### src/rtl/dzcpu_useq.sv
// Micro-sequencer for the DZCPU: walks the micro-op ROM from opcode LUT entry points,
// handles the 0xCB page jump, and emits PC/flag/instruction-done strobes.
// Optional watchdog: define DZCPU_USEQ_WATCHDOG_EN to abort instructions after 48 micro-ops.
module dzcpu_useq (
  input  logic        iClock,
  input  logic        iReset,
  input  logic [7:0]  iMop,
  input  logic        iMopValid,
  input  logic [7:0]  iFlowIdx,
  input  logic [7:0]  iCbFlowIdx,
  input  logic [12:0] iUop,
  input  logic        iFlagZ,
  input  logic        iStall,
  output logic [7:0]  oUopAddr,
  output logic [3:0]  oOp,
  output logic [4:0]  oOperand,
  output logic        oOpValid,
  output logic        oPcInc,
  output logic        oFlagUpdate,
  output logic        oInstrDone,
  output logic        oFetch,
  output logic        oWdTimeout
);

  typedef enum logic [1:0] {
    S_FETCH   = 2'd0,
    S_EXEC    = 2'd1,
    S_CB_WAIT = 2'd2
  } state_t;

  localparam logic [3:0] OP_JCB = 4'hF;

  state_t      r_state;
  logic [7:0]  r_upc;

  logic [3:0]  w_flow;
  logic [3:0]  w_op;
  logic [4:0]  w_operand;
  logic        w_run;
  logic        w_jcb;
  logic        w_code_pc_inc;
  logic        w_code_flag_upd;
  logic        w_code_end;
  logic        w_wd_hit;
  logic        w_unused;

  assign w_flow    = iUop[12:9];
  assign w_op      = iUop[8:5];
  assign w_operand = iUop[4:0];
  assign w_run     = (r_state == S_EXEC) && !iStall;
  assign w_jcb     = (w_op == OP_JCB);
  // The opcode byte itself is only consumed through the external LUTs.
  assign w_unused  = ^iMop;

  // Flow-field decode; codes 9-15 fall through as plain op.
  always_comb begin
    w_code_pc_inc   = 1'b0;
    w_code_flag_upd = 1'b0;
    w_code_end      = 1'b0;
    case (w_flow)
      4'd1: w_code_pc_inc = 1'b1;
      4'd2: w_code_end = 1'b1;
      4'd3: begin
        w_code_pc_inc = 1'b1;
        w_code_end    = 1'b1;
      end
      4'd4: begin
        w_code_flag_upd = 1'b1;
        w_code_end      = 1'b1;
      end
      4'd5: begin
        w_code_pc_inc   = 1'b1;
        w_code_flag_upd = 1'b1;
        w_code_end      = 1'b1;
      end
      4'd6: begin
        w_code_pc_inc = 1'b1;
        w_code_end    = iFlagZ;
      end
      4'd7: begin
        w_code_pc_inc = 1'b1;
        w_code_end    = !iFlagZ;
      end
      4'd8: w_code_flag_upd = 1'b1;
      default: w_code_end = 1'b0;
    endcase
  end

`ifdef DZCPU_USEQ_WATCHDOG_EN
  localparam logic [5:0] WD_LIMIT = 6'd48;
  logic [5:0] r_wd_cnt;

  // Hit on the micro-op that brings the count to the limit.
  assign w_wd_hit = w_run && (r_wd_cnt == (WD_LIMIT - 6'd1));

  // Micro-op count since the last entry into EXEC.
  always_ff @(posedge iClock or posedge iReset) begin
    if (iReset) begin
      r_wd_cnt <= 6'd0;
    end else if (iStall) begin
      r_wd_cnt <= r_wd_cnt;
    end else if ((r_state != S_EXEC) && iMopValid) begin
      r_wd_cnt <= 6'd0;
    end else if (w_run) begin
      r_wd_cnt <= r_wd_cnt + 6'd1;
    end else begin
      r_wd_cnt <= r_wd_cnt;
    end
  end
`else
  assign w_wd_hit = 1'b0;
`endif

  // Sequencer state and micro-PC.
  always_ff @(posedge iClock or posedge iReset) begin
    if (iReset) begin
      r_state <= S_FETCH;
      r_upc   <= 8'd0;
    end else if (!iStall) begin
      case (r_state)
        S_FETCH: begin
          if (iMopValid) begin
            r_upc   <= iFlowIdx;
            r_state <= S_EXEC;
          end
        end
        S_CB_WAIT: begin
          if (iMopValid) begin
            r_upc   <= iCbFlowIdx;
            r_state <= S_EXEC;
          end
        end
        S_EXEC: begin
          if (w_wd_hit) begin
            r_state <= S_FETCH;
          end else if (w_jcb) begin
            r_state <= S_CB_WAIT;
          end else if (w_code_end) begin
            r_state <= S_FETCH;
          end else begin
            r_upc <= r_upc + 8'd1;
          end
        end
        default: begin
          r_state <= S_FETCH;
          r_upc   <= 8'd0;
        end
      endcase
    end
  end

  assign oUopAddr    = r_upc;
  assign oFetch      = (r_state == S_FETCH);
  assign oOpValid    = w_run;
  assign oOp         = w_run ? w_op : 4'd0;
  assign oOperand    = w_run ? w_operand : 5'd0;
  assign oPcInc      = w_run && w_code_pc_inc;
  assign oFlagUpdate = w_run && w_code_flag_upd;
  // A jcb hands over to the CB page, so the instruction is not finished yet.
  assign oInstrDone  = w_run && w_code_end && !w_jcb && !w_wd_hit;
  assign oWdTimeout  = w_wd_hit;

endmodule

### config.mk
export PLATFORM = asap7
export DESIGN_NAME = dzcpu_useq
export DESIGN_NICKNAME = d
export VERILOG_FILES = /design/src/rtl/dzcpu_useq.sv
export SDC_FILE = /design/constraint.sdc
export NUM_CORES = 1
export LEC_CHECK = 0
export ABC_AREA = 1
export ABC_CLOCK_PERIOD_IN_PS = 405
export BUFFER_PORTS_ARGS = -buffer_cell BUFx3_ASAP7_75t_R
export CORE_ASPECT_RATIO = 1.2
export CORE_MARGIN = 1
export CORE_UTILIZATION = 46
export CORNER = WC
export DETAILED_ROUTE_END_ITERATION = 6
export HOLD_SLACK_MARGIN = 3.0
export PLACE_DENSITY = 0.83
export SETUP_SLACK_MARGIN = 30.0
export SLEW_MARGIN = 20
export SYNTH_ARGS = -nofsm -noshare
export SYNTH_HDL_FRONTEND = slang
export SYNTH_SLANG_ARGS = --single-unit
### constraint.sdc
# times in ps, capacitances in fF
create_clock -name iClock -period 405 [get_ports iClock]
set_input_delay 60.75 -clock iClock [delete_from_list [all_inputs] [get_ports iClock]]
set_output_delay 60.75 -clock iClock [all_outputs]
set_load 3 [all_outputs]
# Yosys cells after proc, flatten, opt, wreduce, memory -nomap -nowiden
# Index checks and enable logic that the tools add are counted.
totals:
  output_inout_bits: 23
  wordCells: 50
  in_bits: 42
  regBits: 10
op_classes:
  reduce_logical: 15
  mux: 14
  bitwise: 1
  n_eq_ne: 17
  add_sub_neg: 1
ops:
  columns: ["op", "count"]
  rows:
  - ["$mux W8", 4]
  - ["$pmux W8 S3", 1]
  - ["$eq A4 B3 Y1 const B", 4]
  - ["$add A8 B1 Y8 const B", 1]
  - ["$eq A4 B2 Y1 const B", 2]
  - ["$eq A4 B4 Y1 const B", 2]
  - ["$ne A2 B2 Y1 const B", 4]
  - ["$mux W2", 3]
  - ["$logic_and A1 B1 Y1", 5]
  - ["$mux W5", 1]
  - ["$reduce_and A5 Y1", 1]
  - ["$reduce_or A5 Y1", 1]
  - ["$eq A4 B1 Y1 const B", 1]
  - ["$mux W4", 1]
  - ["$pmux W2 S2", 1]
  - ["$reduce_or A4 Y1", 1]
  - ["$logic_not A1 Y1", 3]
  - ["$ne A3 B3 Y1 const B", 1]
  - ["$pmux W1 S3", 1]
  - ["$reduce_and A3 Y1", 1]
  - ["$reduce_or A3 Y1", 1]
  - ["$eq A2 B1 Y1 const B", 1]
  - ["$eq A2 B2 Y1 const B", 1]
  - ["$logic_not A2 Y1", 1]
  - ["4 further kinds", 5]

# Longest topological paths before layout
# Gate-level depths: netlist of the first run.
depth:
  word_depth: 6
  ltp_mapped: 8
  mapped_depth_nobuf: 7

# Least setup slack after synthesis of the first run
# Ideal clock, no wire load.
synth_path:
  kind: "reg2out"
  start: "register r_state[0]"
  end: "output oPcInc"
  path_stages_with_launch: 6
  t_required_ps: 344.2
  arrival_ps: 286.0
  setup_slack_ps: 58.2
  path_buffers: 2
  path_cell_list: "DFFASRHQNx1 INVx4 AND3x1 BUFx3 OA211x2 BUFx3"
synth_between:
  elab_chain_len: 3
synth_lines:
  columns: ["element", "line_no", "source"]
  rows:
  - ["start: declaration", "33", "state_t r_state;"]
  - ["start signal: assignment", "117", "r_state <= S_FETCH;"]
  - ["start signal: assignment", "124", "r_state <= S_EXEC;"]
  - ["start signal: assignment", "130", "r_state <= S_EXEC;"]
  - ["$eq A2 B1 Y1", "50", "assign w_run = (r_state == S_EXEC) && !iStall;"]
  - ["$logic_and A1 B1 Y1", "50", null]
  - ["named net oOpValid", "17", "output logic oOpValid,"]
  - ["$logic_and A1 B1 Y1", "157", "assign oPcInc = w_run && w_code_pc_inc;"]
  - ["end: declaration", "18", "output logic oPcInc,"]
# The timed path passes the listed nets, and every way through them passes these cells.

# Worst setup path after layout of the first run
layout_path:
  start: "register r_state[0]"
  end: "output oInstrDone"
layout_between:
  elab_chain_len: 4
layout_lines:
  columns: ["element", "line_no", "source"]
  rows:
  - ["$eq A2 B1 Y1", "50", null]
  - ["$logic_and A1 B1 Y1", "50", null]
  - ["$logic_and A1 B1 Y1 (2 in series)", "160", "assign oInstrDone = w_run && w_code_end && !w_jcb && !w_wd_hit;"]
  - ["end: declaration", "20", "output logic oInstrDone,"]
# Every way passes these cells.

==> results of run 1 <==
## cells in the final DEF (no fill, tap or decap), drive strengths merged
cell       Yosys  routed
XNOR2          1       1
AOI21          9       9
OA211          2       2
NAND2         11      11
DFFASRHQN     10      10
AO21           7       7
OA21           2       2
NAND3          1       1
NOR3           1       1
TIEHI          1      10
INV           20      20
AND2           2       2
AND4           2       2
OAI21         11      11
NOR2          10      10
AO22           9       9
TIELO          1       1
BUF            7      79
AND3          10      10
XOR2           5       5
## kinds of logic after synthesis
family          after synthesis  synth area share [%]
simple gates                 37                 24.83
buf+inv                      27                 11.43
other cells                   2                0.5911
xor+xnor                      6                 6.700
flops                        10                 25.62
compound gates               40                 30.84
## worst max-delay path, delay by kind of cell, from the launching register on
| kind | cells | cell delay (ps) |
|---|---|---|
| flops | 1 | 100 |
| buf+inv | 3 | 80 |
| simple gates | 2 | 90 |
## area by class of cell
class                           instances  area [um2]
Clock buffer                            4      0.3937
Tap cell                               44       1.283
Inverter                               20       1.050
Multi-Input combinational cell         83       9.462
Tie cell                               11      0.4811
Timing Repair Buffer                   75       6.809
Sequential cell                        10       3.791
Fill cell                             161       7.203
## registers in the layout (all words and copies together) (netlist names)
signal    cells
oUopAddr      8
r_state       2
## how the worst max path moves through the flow
stage                              endpoint  slack [ps]  cells after the start
floorplan                            oPcInc          58                      5
global placement    oUopAddr[5]$_DFFE_PP0P_          42                      5
detailed placement  oUopAddr[7]$_DFFE_PP0P_          37                      5
CTS                              oInstrDone          13                      5
global route                     oInstrDone           4                      5
finish                           oInstrDone          14                      5
## cell usage after synthesis
library cell / count
BUFx3: 4
AND4x2: 2
XOR2x2: 4
NAND3x1: 1
DFFASRHQNx1: 10
NAND2x1: 10
INVx3: 1
NOR2x2: 2
AND2x4: 1
INVx2: 7
BUFx2: 2
AOI21x1: 9
BUFx6f: 1
OA211x2: 2
AO22x1: 9
NAND2x2: 1
OA21x2: 2
NOR3x1: 1
XNOR2x1: 1
OAI21x1: 11
AO21x1: 7
INVx1: 11
AND3x1: 10
TIEHIx1: 1
TIELOx1: 1
INVx4: 1
XOR2x1: 1
NOR2x1: 8
AND2x2: 1
## stage by stage
step                cell area (um2)  hold slack, ps  worst slack (ps)
floorplan                     15.19           65.39             58.21
global placement              21.10           89.62             41.76
detailed placement            21.10           91.35             37.46
CTS                           22.48           28.05             12.88
global route                  23.27           27.23             4.236
finish                        23.27           26.99             14.40
## per-layer routing
layer  wire, um  global-route usage (%)  vias up
M7            0                       0        -
M6            0                       0        0
M2          108                   13.21      711
M3          208                   17.89       83
M4           29                   1.865       39
M5           38                   5.745        0
M1            -                       -      551
## power groups by stage
stage | Combinational [mW] | Clock (mW) | Sequential, mW
2_1_floorplan | 0.104 | 0 | 0.0493
3_3_place_gp | 0.141 | 0 | 0.0481
3_5_place_dp | 0.144 | 0 | 0.0486
4_1_cts | 0.156 | 0.0207 | 0.0460
5_1_grt | 0.176 | 0.0216 | 0.0466
6_report | 0.169 | 0.0206 | 0.0460
## repair_timing
action	in CTS	in global routing
pin swaps	2	4
gates cloned	0	1
setup buffers	9	5
endpoints found under the setup margin	13	21
gates resized for setup	5	11
==> results.yml, run 1 <==
setup_path:
  worstSetupEndpointType: "output port"
  timing.rr.start: "r_state[0]$_DFFE_PP0P_"
  arrival_ps: 330
  cp.required_ps: 344
  worstPathMaxFanout: 5
  r2r_end: "oUopAddr[4]$_DFFE_PP0P_"
  start_kind: "flip-flop"
  rrSetupSlack_ps: 36
  crit_type: "flip-flop to output port"
  r2r_cells: 9
  crit_path_max_incr_delay_ps: 100
  slowest_stage: "DFFASRHQNx1"
  crit_chain: "BUFx3 > INVx4 > AND3x4 > AND4x2 > BUFx6f"
  crit_start: "r_state[0]$_DFFE_PP0P_"
pwr:
  power_mw: 0.2356
  swShare_pct: 43.68
  power_leakage_nw: 279.0
  pwr-share-seq_pct: 19.5
  peakVddDrop_v: 0.007278
  p_switching_mw: 0.1029
  comb_power_share_pct: 71.7
  clkPwrFrac_pct: 8.7
  power.internal_mw: 0.1324
  power_density_nw_per_um2: 10130
global_route:
  grt_max_degree: 11
  grt_pass1_vias: 1451
  grt_overflow: 0
  grt_pass1_wl_um: 601
  grt_usage_pct: 7.988
timing:
  finalSetupViolations: 0
  fmax_mhz: 2560
  finClkSkew_ps: 3.579
  relSlewSlack_pct: 57.15
  rsz0062_at_grt: "true"
  slew_violations: 0
  hold_viol: 0
  fin_crit_sh_pct: 96.44
  tightest_slew_ps: 137.1
  min_period_ps: 390.6
  finalSetupTns_ps: 0
clock_network:
  cts-root-buf: "BUFx2"
  cts_buffer_depth: 2
  insertion_delay_ps: 59
  numCtsBuffers: 3
  cts_tree: "done"
  clk_pin_slew_worst_paths_ps: 31
  cts_hold_buf: 0
  htree_num_levels: 1
  cts_sinks: 10
placement:
  place_inst: 228
  globalplace.congestion: 0.5268
  dp.final_hpwl_um: 309.3
  port_buffers: 55
final_layout:
  num-nets-final: 246
  antennaDiodeCount: 0
  postLayoutCoreUtil_pct: 76.36
  syn2layout_area_growth_pct: 57.24
  fin_cells: 247
  drive_gt1_share_pct: 52.22
synthesis:
  yosysUniqueCellTypes: 29
  synth_area_leaders: "DFFASRHQNx1 (26%), OAI21x1 (8.7%), AO22x1 (8.0%), AOI21x1 (7.1%), AND3x1 (5.9%)"
  yosysSeqAreaShare_pct: 25.62
  post_synth.cell_area_avg_um2: 0.1213
  synth_top_area_share_pct: 25.62
  yosysTopAreaCell: "DFFASRHQNx1"
  netlist_area_um2: 14.80
  synth_cells: 122
  synth_warnings: 1
  synth-seq-cells: 10
run_status:
  run_status: "complete, no violations"
detailed_routing:
  vias_per_cell: 5.603
  postRouteAntennaNets: 0
  wire_per_inst_um: 1.555
  drt_pass1_iterations: 3
  drc_errors: 0
  first_iter_violations: 7
  wirelength_um: 384
  vias: 1384
floorplanning:
  start_util_pct: 48.57
  die_area_um2: 58.94
  pin_count: 65
  die_x_um: 7.177
  row_count: 22
  die_h_um: 8.212
  core_area_um2: 30.47
flow_run:
  maxCapViolations: 0
min_path:
  hp-class: "input port to asynchronous set/reset pin"
Power figures use the tool's default switching activity.
==> inputs of run 2 (changes only) <==
--- a/config.mk
+++ b/config.mk
@@ -14,7 +14,7 @@
 export CORNER = WC
 export DETAILED_ROUTE_END_ITERATION = 6
 export HOLD_SLACK_MARGIN = 3.0
-export PLACE_DENSITY = 0.83
+export PLACE_DENSITY = 0.82
 export SETUP_SLACK_MARGIN = 30.0
 export SLEW_MARGIN = 20
 export SYNTH_ARGS = -nofsm -noshare
==> results.yml, run 2 (synthesis gave the netlist of run 1 again) <==
timing:
  hold_viol: 0
  slew_violations: 0
  tightest_slew_ps: 138.6
  fin_crit_sh_pct: 96.66
  finalSetupTns_ps: 0
  fmax_mhz: 2554
  min_period_ps: 391.5
  finalSetupViolations: 0
  rsz0062_at_grt: "true"
  finClkSkew_ps: 4.252
  relSlewSlack_pct: 56.67
final_layout:
  num-nets-final: 243
  multi_input_area_um2: 9.404
  final_cell_mix: "BUFx3 (55), BUFx2 (15), INVx1 (11), OAI21x1 (11)"
  regArea_um2: 3.791
  syn2layout_area_growth_pct: 54.18
  drive_gt1_share_pct: 51.00
  largest_register_ffs: 8
  antennaDiodeCount: 0
  layout_commonest_cell: "BUFx3"
  fillers: 176
pwr:
  comb_power_share_pct: 70.8
  power.internal_mw: 0.1258
  peakVddDrop_v: 0.006668
  clkPwrFrac_pct: 9.2
  swShare_pct: 44.49
  pwr-share-seq_pct: 20.0
  power_leakage_nw: 270.6
  power_density_nw_per_um2: 9955
  p_switching_mw: 0.1011
  power_mw: 0.2272
clock_network:
  htree_num_levels: 1
  clk_pin_slew_worst_paths_ps: 33
  cts-root-buf: "BUFx2"
  cts_hold_buf: 0
  cts_tree: "done"
  cts_sinks: 10
  cts_buffer_depth: 2
  insertion_delay_ps: 60
  numCtsBuffers: 3
global_route:
  grt_overflow: 0
  grt_pass1_vias: 1450
  grt_usage_pct: 8.174
  grt_pass1_wl_um: 616
  grt_max_degree: 11
placement:
  globalplace.congestion: 0.5348
  port_buffers: 55
  dp.final_hpwl_um: 311.5
detailed_routing:
  wirelength_um: 385
  first_iter_violations: 0
  vias_per_cell: 5.910
  postRouteAntennaNets: 0
  vias: 1442
  drc_errors: 0
  wire_per_inst_um: 1.578
  drt_pass1_iterations: 1
floorplanning:
  row_count: 22
  die_area_um2: 58.94
  start_util_pct: 48.57
  die_h_um: 8.212
  pin_count: 65
  die_x_um: 7.177
  core_area_um2: 30.47
setup_path:
  cp.required_ps: 344
  r2r_cells: 9
  rrSetupSlack_ps: 37
  r2r_end: "oUopAddr[3]$_DFFE_PP0P_"
  crit_type: "flip-flop to output port"
  worstSetupEndpointType: "output port"
  worstPathMaxFanout: 5
  timing.rr.start: "r_state[1]$_DFFE_PP0P_"
  arrival_ps: 331
  start_kind: "flip-flop"
min_path:
  hp-class: "input port to asynchronous set/reset pin"
run_status:
  run_status: "complete, no violations"
flow_run:
  maxCapViolations: 0
## run 2: changes by cell type in the layout (fill, tap and decap cells not counted), sizes merged
cell	change
BUF	-3
## run 2: worst max-delay path, stage by stage, from the launching register on
cell,delay [ps]
DFFASRHQNx1,99
BUFx3,39
AND3x4,45
OA211x2,57
BUFx6f,31
## run 2: routing by layer
layer | up-vias | GRT usage [%] | wire length [um]
M1 | 544 | - | -
M2 | 761 | 14.07 | 115
M3 | 91 | 17.31 | 198
M4 | 46 | 2.511 | 32
M5 | 0 | 6.028 | 39
M6 | 0 | 0 | 0
M7 | - | 0 | 0
## run 2: how the worst max path moves through the flow
stage | from | depth (start not counted) | to
2_1_floorplan | r_state[0]$_DFFE_PP0P_ | 5 | oPcInc
4_1_cts | r_state[1]$_DFFE_PP0P_ | 4 | oFlagUpdate
3_5_place_dp | r_state[1]$_DFFE_PP0P_ | 5 | oOp[0]
6_report | r_state[1]$_DFFE_PP0P_ | 4 | oPcInc
3_3_place_gp | r_state[1]$_DFFE_PP0P_ | 5 | oOperand[4]
5_1_grt | r_state[1]$_DFFE_PP0P_ | 4 | oPcInc
## run 2: repair_timing
item | in CTS | in global routing
resized for setup | 9 | 4
setup buffers | 7 | 3
pin swaps | 2 | 4
endpoints found under the setup margin | 13 | 21
gates cloned | 0 | 1
## run 2: layout make-up
type                       instances  share of cell area [%]
multi-input combinational         83                   41.21
timing repair buffer              72                   28.12
sequential                        10                   16.61
tap                               44                   5.623
inverter                          20                   4.601
tie                               11                   2.109
clock buffer                       4                   1.725
## run 2: power groups by stage
| stage | clock [mW] | sequential [mW] | combinational [mW] |
|---|---|---|---|
| detailed placement | 0 | 0.0486 | 0.143 |
| global route | 0.0219 | 0.0463 | 0.168 |
| floorplan | 0 | 0.0493 | 0.104 |
| global placement | 0 | 0.0481 | 0.141 |
| CTS | 0.0207 | 0.0456 | 0.155 |
| finish | 0.0209 | 0.0455 | 0.161 |
## run 2: through the flow
| step | instances | cell area, um2 | hold slack, ps | utilization, % | setup slack (ps) |
|---|---|---|---|---|---|
| floorplan | 131 | 15.19 | 65.39 | - | 58.21 |
| global placement | 229 | 21.10 | 89.67 | 69.23 | 41.21 |
| detailed placement | 229 | 21.10 | 92.30 | 69.23 | 36.45 |
| CTS | 240 | 22.39 | 26.56 | 73.49 | 18.87 |
| global route | 244 | 22.82 | 27.48 | 74.88 | 3.265 |
| finish | 244 | 22.82 | 25.73 | 74.88 | 13.51 |
==> inputs of run 3 (changes only) <==
--- a/config.mk
+++ b/config.mk
@@ -14,7 +14,7 @@
 export CORNER = WC
 export DETAILED_ROUTE_END_ITERATION = 6
 export HOLD_SLACK_MARGIN = 3.0
-export PLACE_DENSITY = 0.82
+export PLACE_DENSITY = 0.87
 export SETUP_SLACK_MARGIN = 30.0
 export SLEW_MARGIN = 20
 export SYNTH_ARGS = -nofsm -noshare
==> results.yml, run 3 (synthesis gave the netlist of run 1 again) <==
min_path:
  hp-class: "input port to asynchronous set/reset pin"
timing:
  slew_violations: 0
  finalSetupTns_ps: 0
  relSlewSlack_pct: 57.04
  finalSetupViolations: 0
  finClkSkew_ps: 3.594
  fin_crit_sh_pct: 96.49
  hold_viol: 0
  min_period_ps: 390.8
  rsz0062_at_grt: "true"
  holdWs_ps: 30.29
  fmax_mhz: 2559
  tightest_slew_ps: 137.5
pwr:
  power.internal_mw: 0.1203
  pwr-share-seq_pct: 21.7
  swShare_pct: 44.99
  p_switching_mw: 0.09860
  power_density_nw_per_um2: 9710
  comb_power_share_pct: 72.2
  clkPwrFrac_pct: 6.1
  peakVddDrop_v: 0.007053
  power_leakage_nw: 267.2
clock_network:
  htree_num_levels: 1
  insertion_delay_ps: 57
  cts_hold_buf: 0
  numCtsBuffers: 3
  cts_sinks: 10
  cts_buffer_depth: 2
  cts_tree: "done"
  clk_pin_slew_worst_paths_ps: 29
  cts-root-buf: "BUFx2"
global_route:
  grt_max_degree: 11
  grt_overflow: 0
  grt_pass1_wl_um: 576
  grt_usage_pct: 7.592
  grt_pass1_vias: 1363
run_status:
  run_status: "complete, no violations"
floorplanning:
  die_h_um: 8.212
  row_count: 22
  core_area_um2: 30.47
  die_x_um: 7.177
  pin_count: 65
  start_util_pct: 48.57
  die_area_um2: 58.94
setup_path:
  r2r_cells: 8
  rrSetupSlack_ps: 32
  arrival_ps: 330
  crit_type: "flip-flop to output port"
  start_kind: "flip-flop"
  worstPathMaxFanout: 5
  worstSetupEndpointType: "output port"
  timing.rr.start: "r_state[0]$_DFFE_PP0P_"
  cp.required_ps: 344
  r2r_end: "oUopAddr[3]$_DFFE_PP0P_"
final_layout:
  num-nets-final: 242
  largest_register_ffs: 8
  antennaDiodeCount: 0
  layout_commonest_cell: "BUFx3"
  fillers: 164
  final_cell_mix: "BUFx3 (54), BUFx2 (14), INVx1 (11), OAI21x1 (11)"
  syn2layout_area_growth_pct: 52.51
  drive_gt1_share_pct: 50.00
  fin_cells: 242
  stdcell_area_um2: 22.57
detailed_routing:
  postRouteAntennaNets: 0
  first_iter_violations: 1
  wl_m2_um: 105
  dr_wl_m3_um: 172
  drc_errors: 0
  vias_per_cell: 5.645
  vias: 1366
  wire_per_inst_um: 1.496
  m4WireLength_um: 38
  drt_pass1_iterations: 2
  wirelength_um: 362
flow_run:
  maxCapViolations: 0
placement:
  port_buffers: 55
  place_inst: 230
  placed_cell_area_um2: 21.17
  dp.final_hpwl_um: 295.8
  globalplace.congestion: 0.5241
run 3: cell types whose count changed in the layout (fill, tap and decap cells not counted):
cell     change
BUFx2        -1
BUFx3        -1
BUFx6f       +1
BUFx8        -1
NAND2x1      +1
NAND2x2      -1
run 3: per-stage QoR:
step | worst slack, ps | total power [mW] | util [%]
floorplan | 58.21 | 0.1530 | -
global placement | 45.63 | 0.1886 | 69.47
detailed placement | 39.97 | 0.1913 | 69.47
CTS | 17.17 | 0.2140 | 73.11
global route | 6.693 | 0.2275 | 74.07
finish | 14.22 | 0.2192 | 74.07
run 3: worst max-delay path, stage by stage, from the launching register on:
cell and delay, ps:
DFFASRHQNx1 122, INVx4 21, AND3x4 42, OA211x2 57
BUFx6f 30
run 3: timing repair:
action | 4_1_cts | 5_1_grt
resized for setup | 11 | 3
pin swaps | 2 | 1
endpoints found under the setup margin | 12 | 21
setup buffers | 6 | 2
gates cloned | 0 | 1
run 3: worst max-delay path by stage:
| stage | end | slack [ps] | depth (start not counted) | from |
|---|---|---|---|---|
| floorplan | oPcInc | 58 | 5 | r_state[0]$_DFFE_PP0P_ |
| global placement | oUopAddr[4]$_DFFE_PP0P_ | 46 | 6 | r_state[0]$_DFFE_PP0P_ |
| detailed placement | oUopAddr[4]$_DFFE_PP0P_ | 40 | 6 | r_state[0]$_DFFE_PP0P_ |
| CTS | oPcInc | 17 | 4 | r_state[0]$_DFFE_PP0P_ |
| global route | oFlagUpdate | 7 | 4 | r_state[0]$_DFFE_PP0P_ |
| finish | oFlagUpdate | 14 | 4 | r_state[0]$_DFFE_PP0P_ |
run 3: routing by layer:
metal  vias up  track usage (%)  share of wire [%]
M7           -                0                  0
M6           0                0                  0
M5           0            6.170                 13
M4          40            2.511                 10
M3         100            15.02                 48
M2         684            13.68                 29
M1         542                -                  -
run 3: final cells by class:
class / instances / area, um2 / share of cell area [%]
clock buffers: 3 / 0.2187 / 0.9690
inverters: 20 / 1.050 / 4.651
multi-input cells: 83 / 9.346 / 41.41
flip-flops and latches: 10 / 3.791 / 16.80
well taps: 44 / 1.283 / 5.685
tie cells: 11 / 0.4811 / 2.132
repair buffers: 71 / 6.401 / 28.36
run 3: power groups by stage:
stage	clock network, mW	logic, mW	registers, mW
floorplan	0	0.104	0.0493
CTS	0.0132	0.153	0.0477
global placement	0	0.141	0.0479
detailed placement	0	0.143	0.0483
finish	0.0133	0.158	0.0475
global route	0.0140	0.165	0.0484
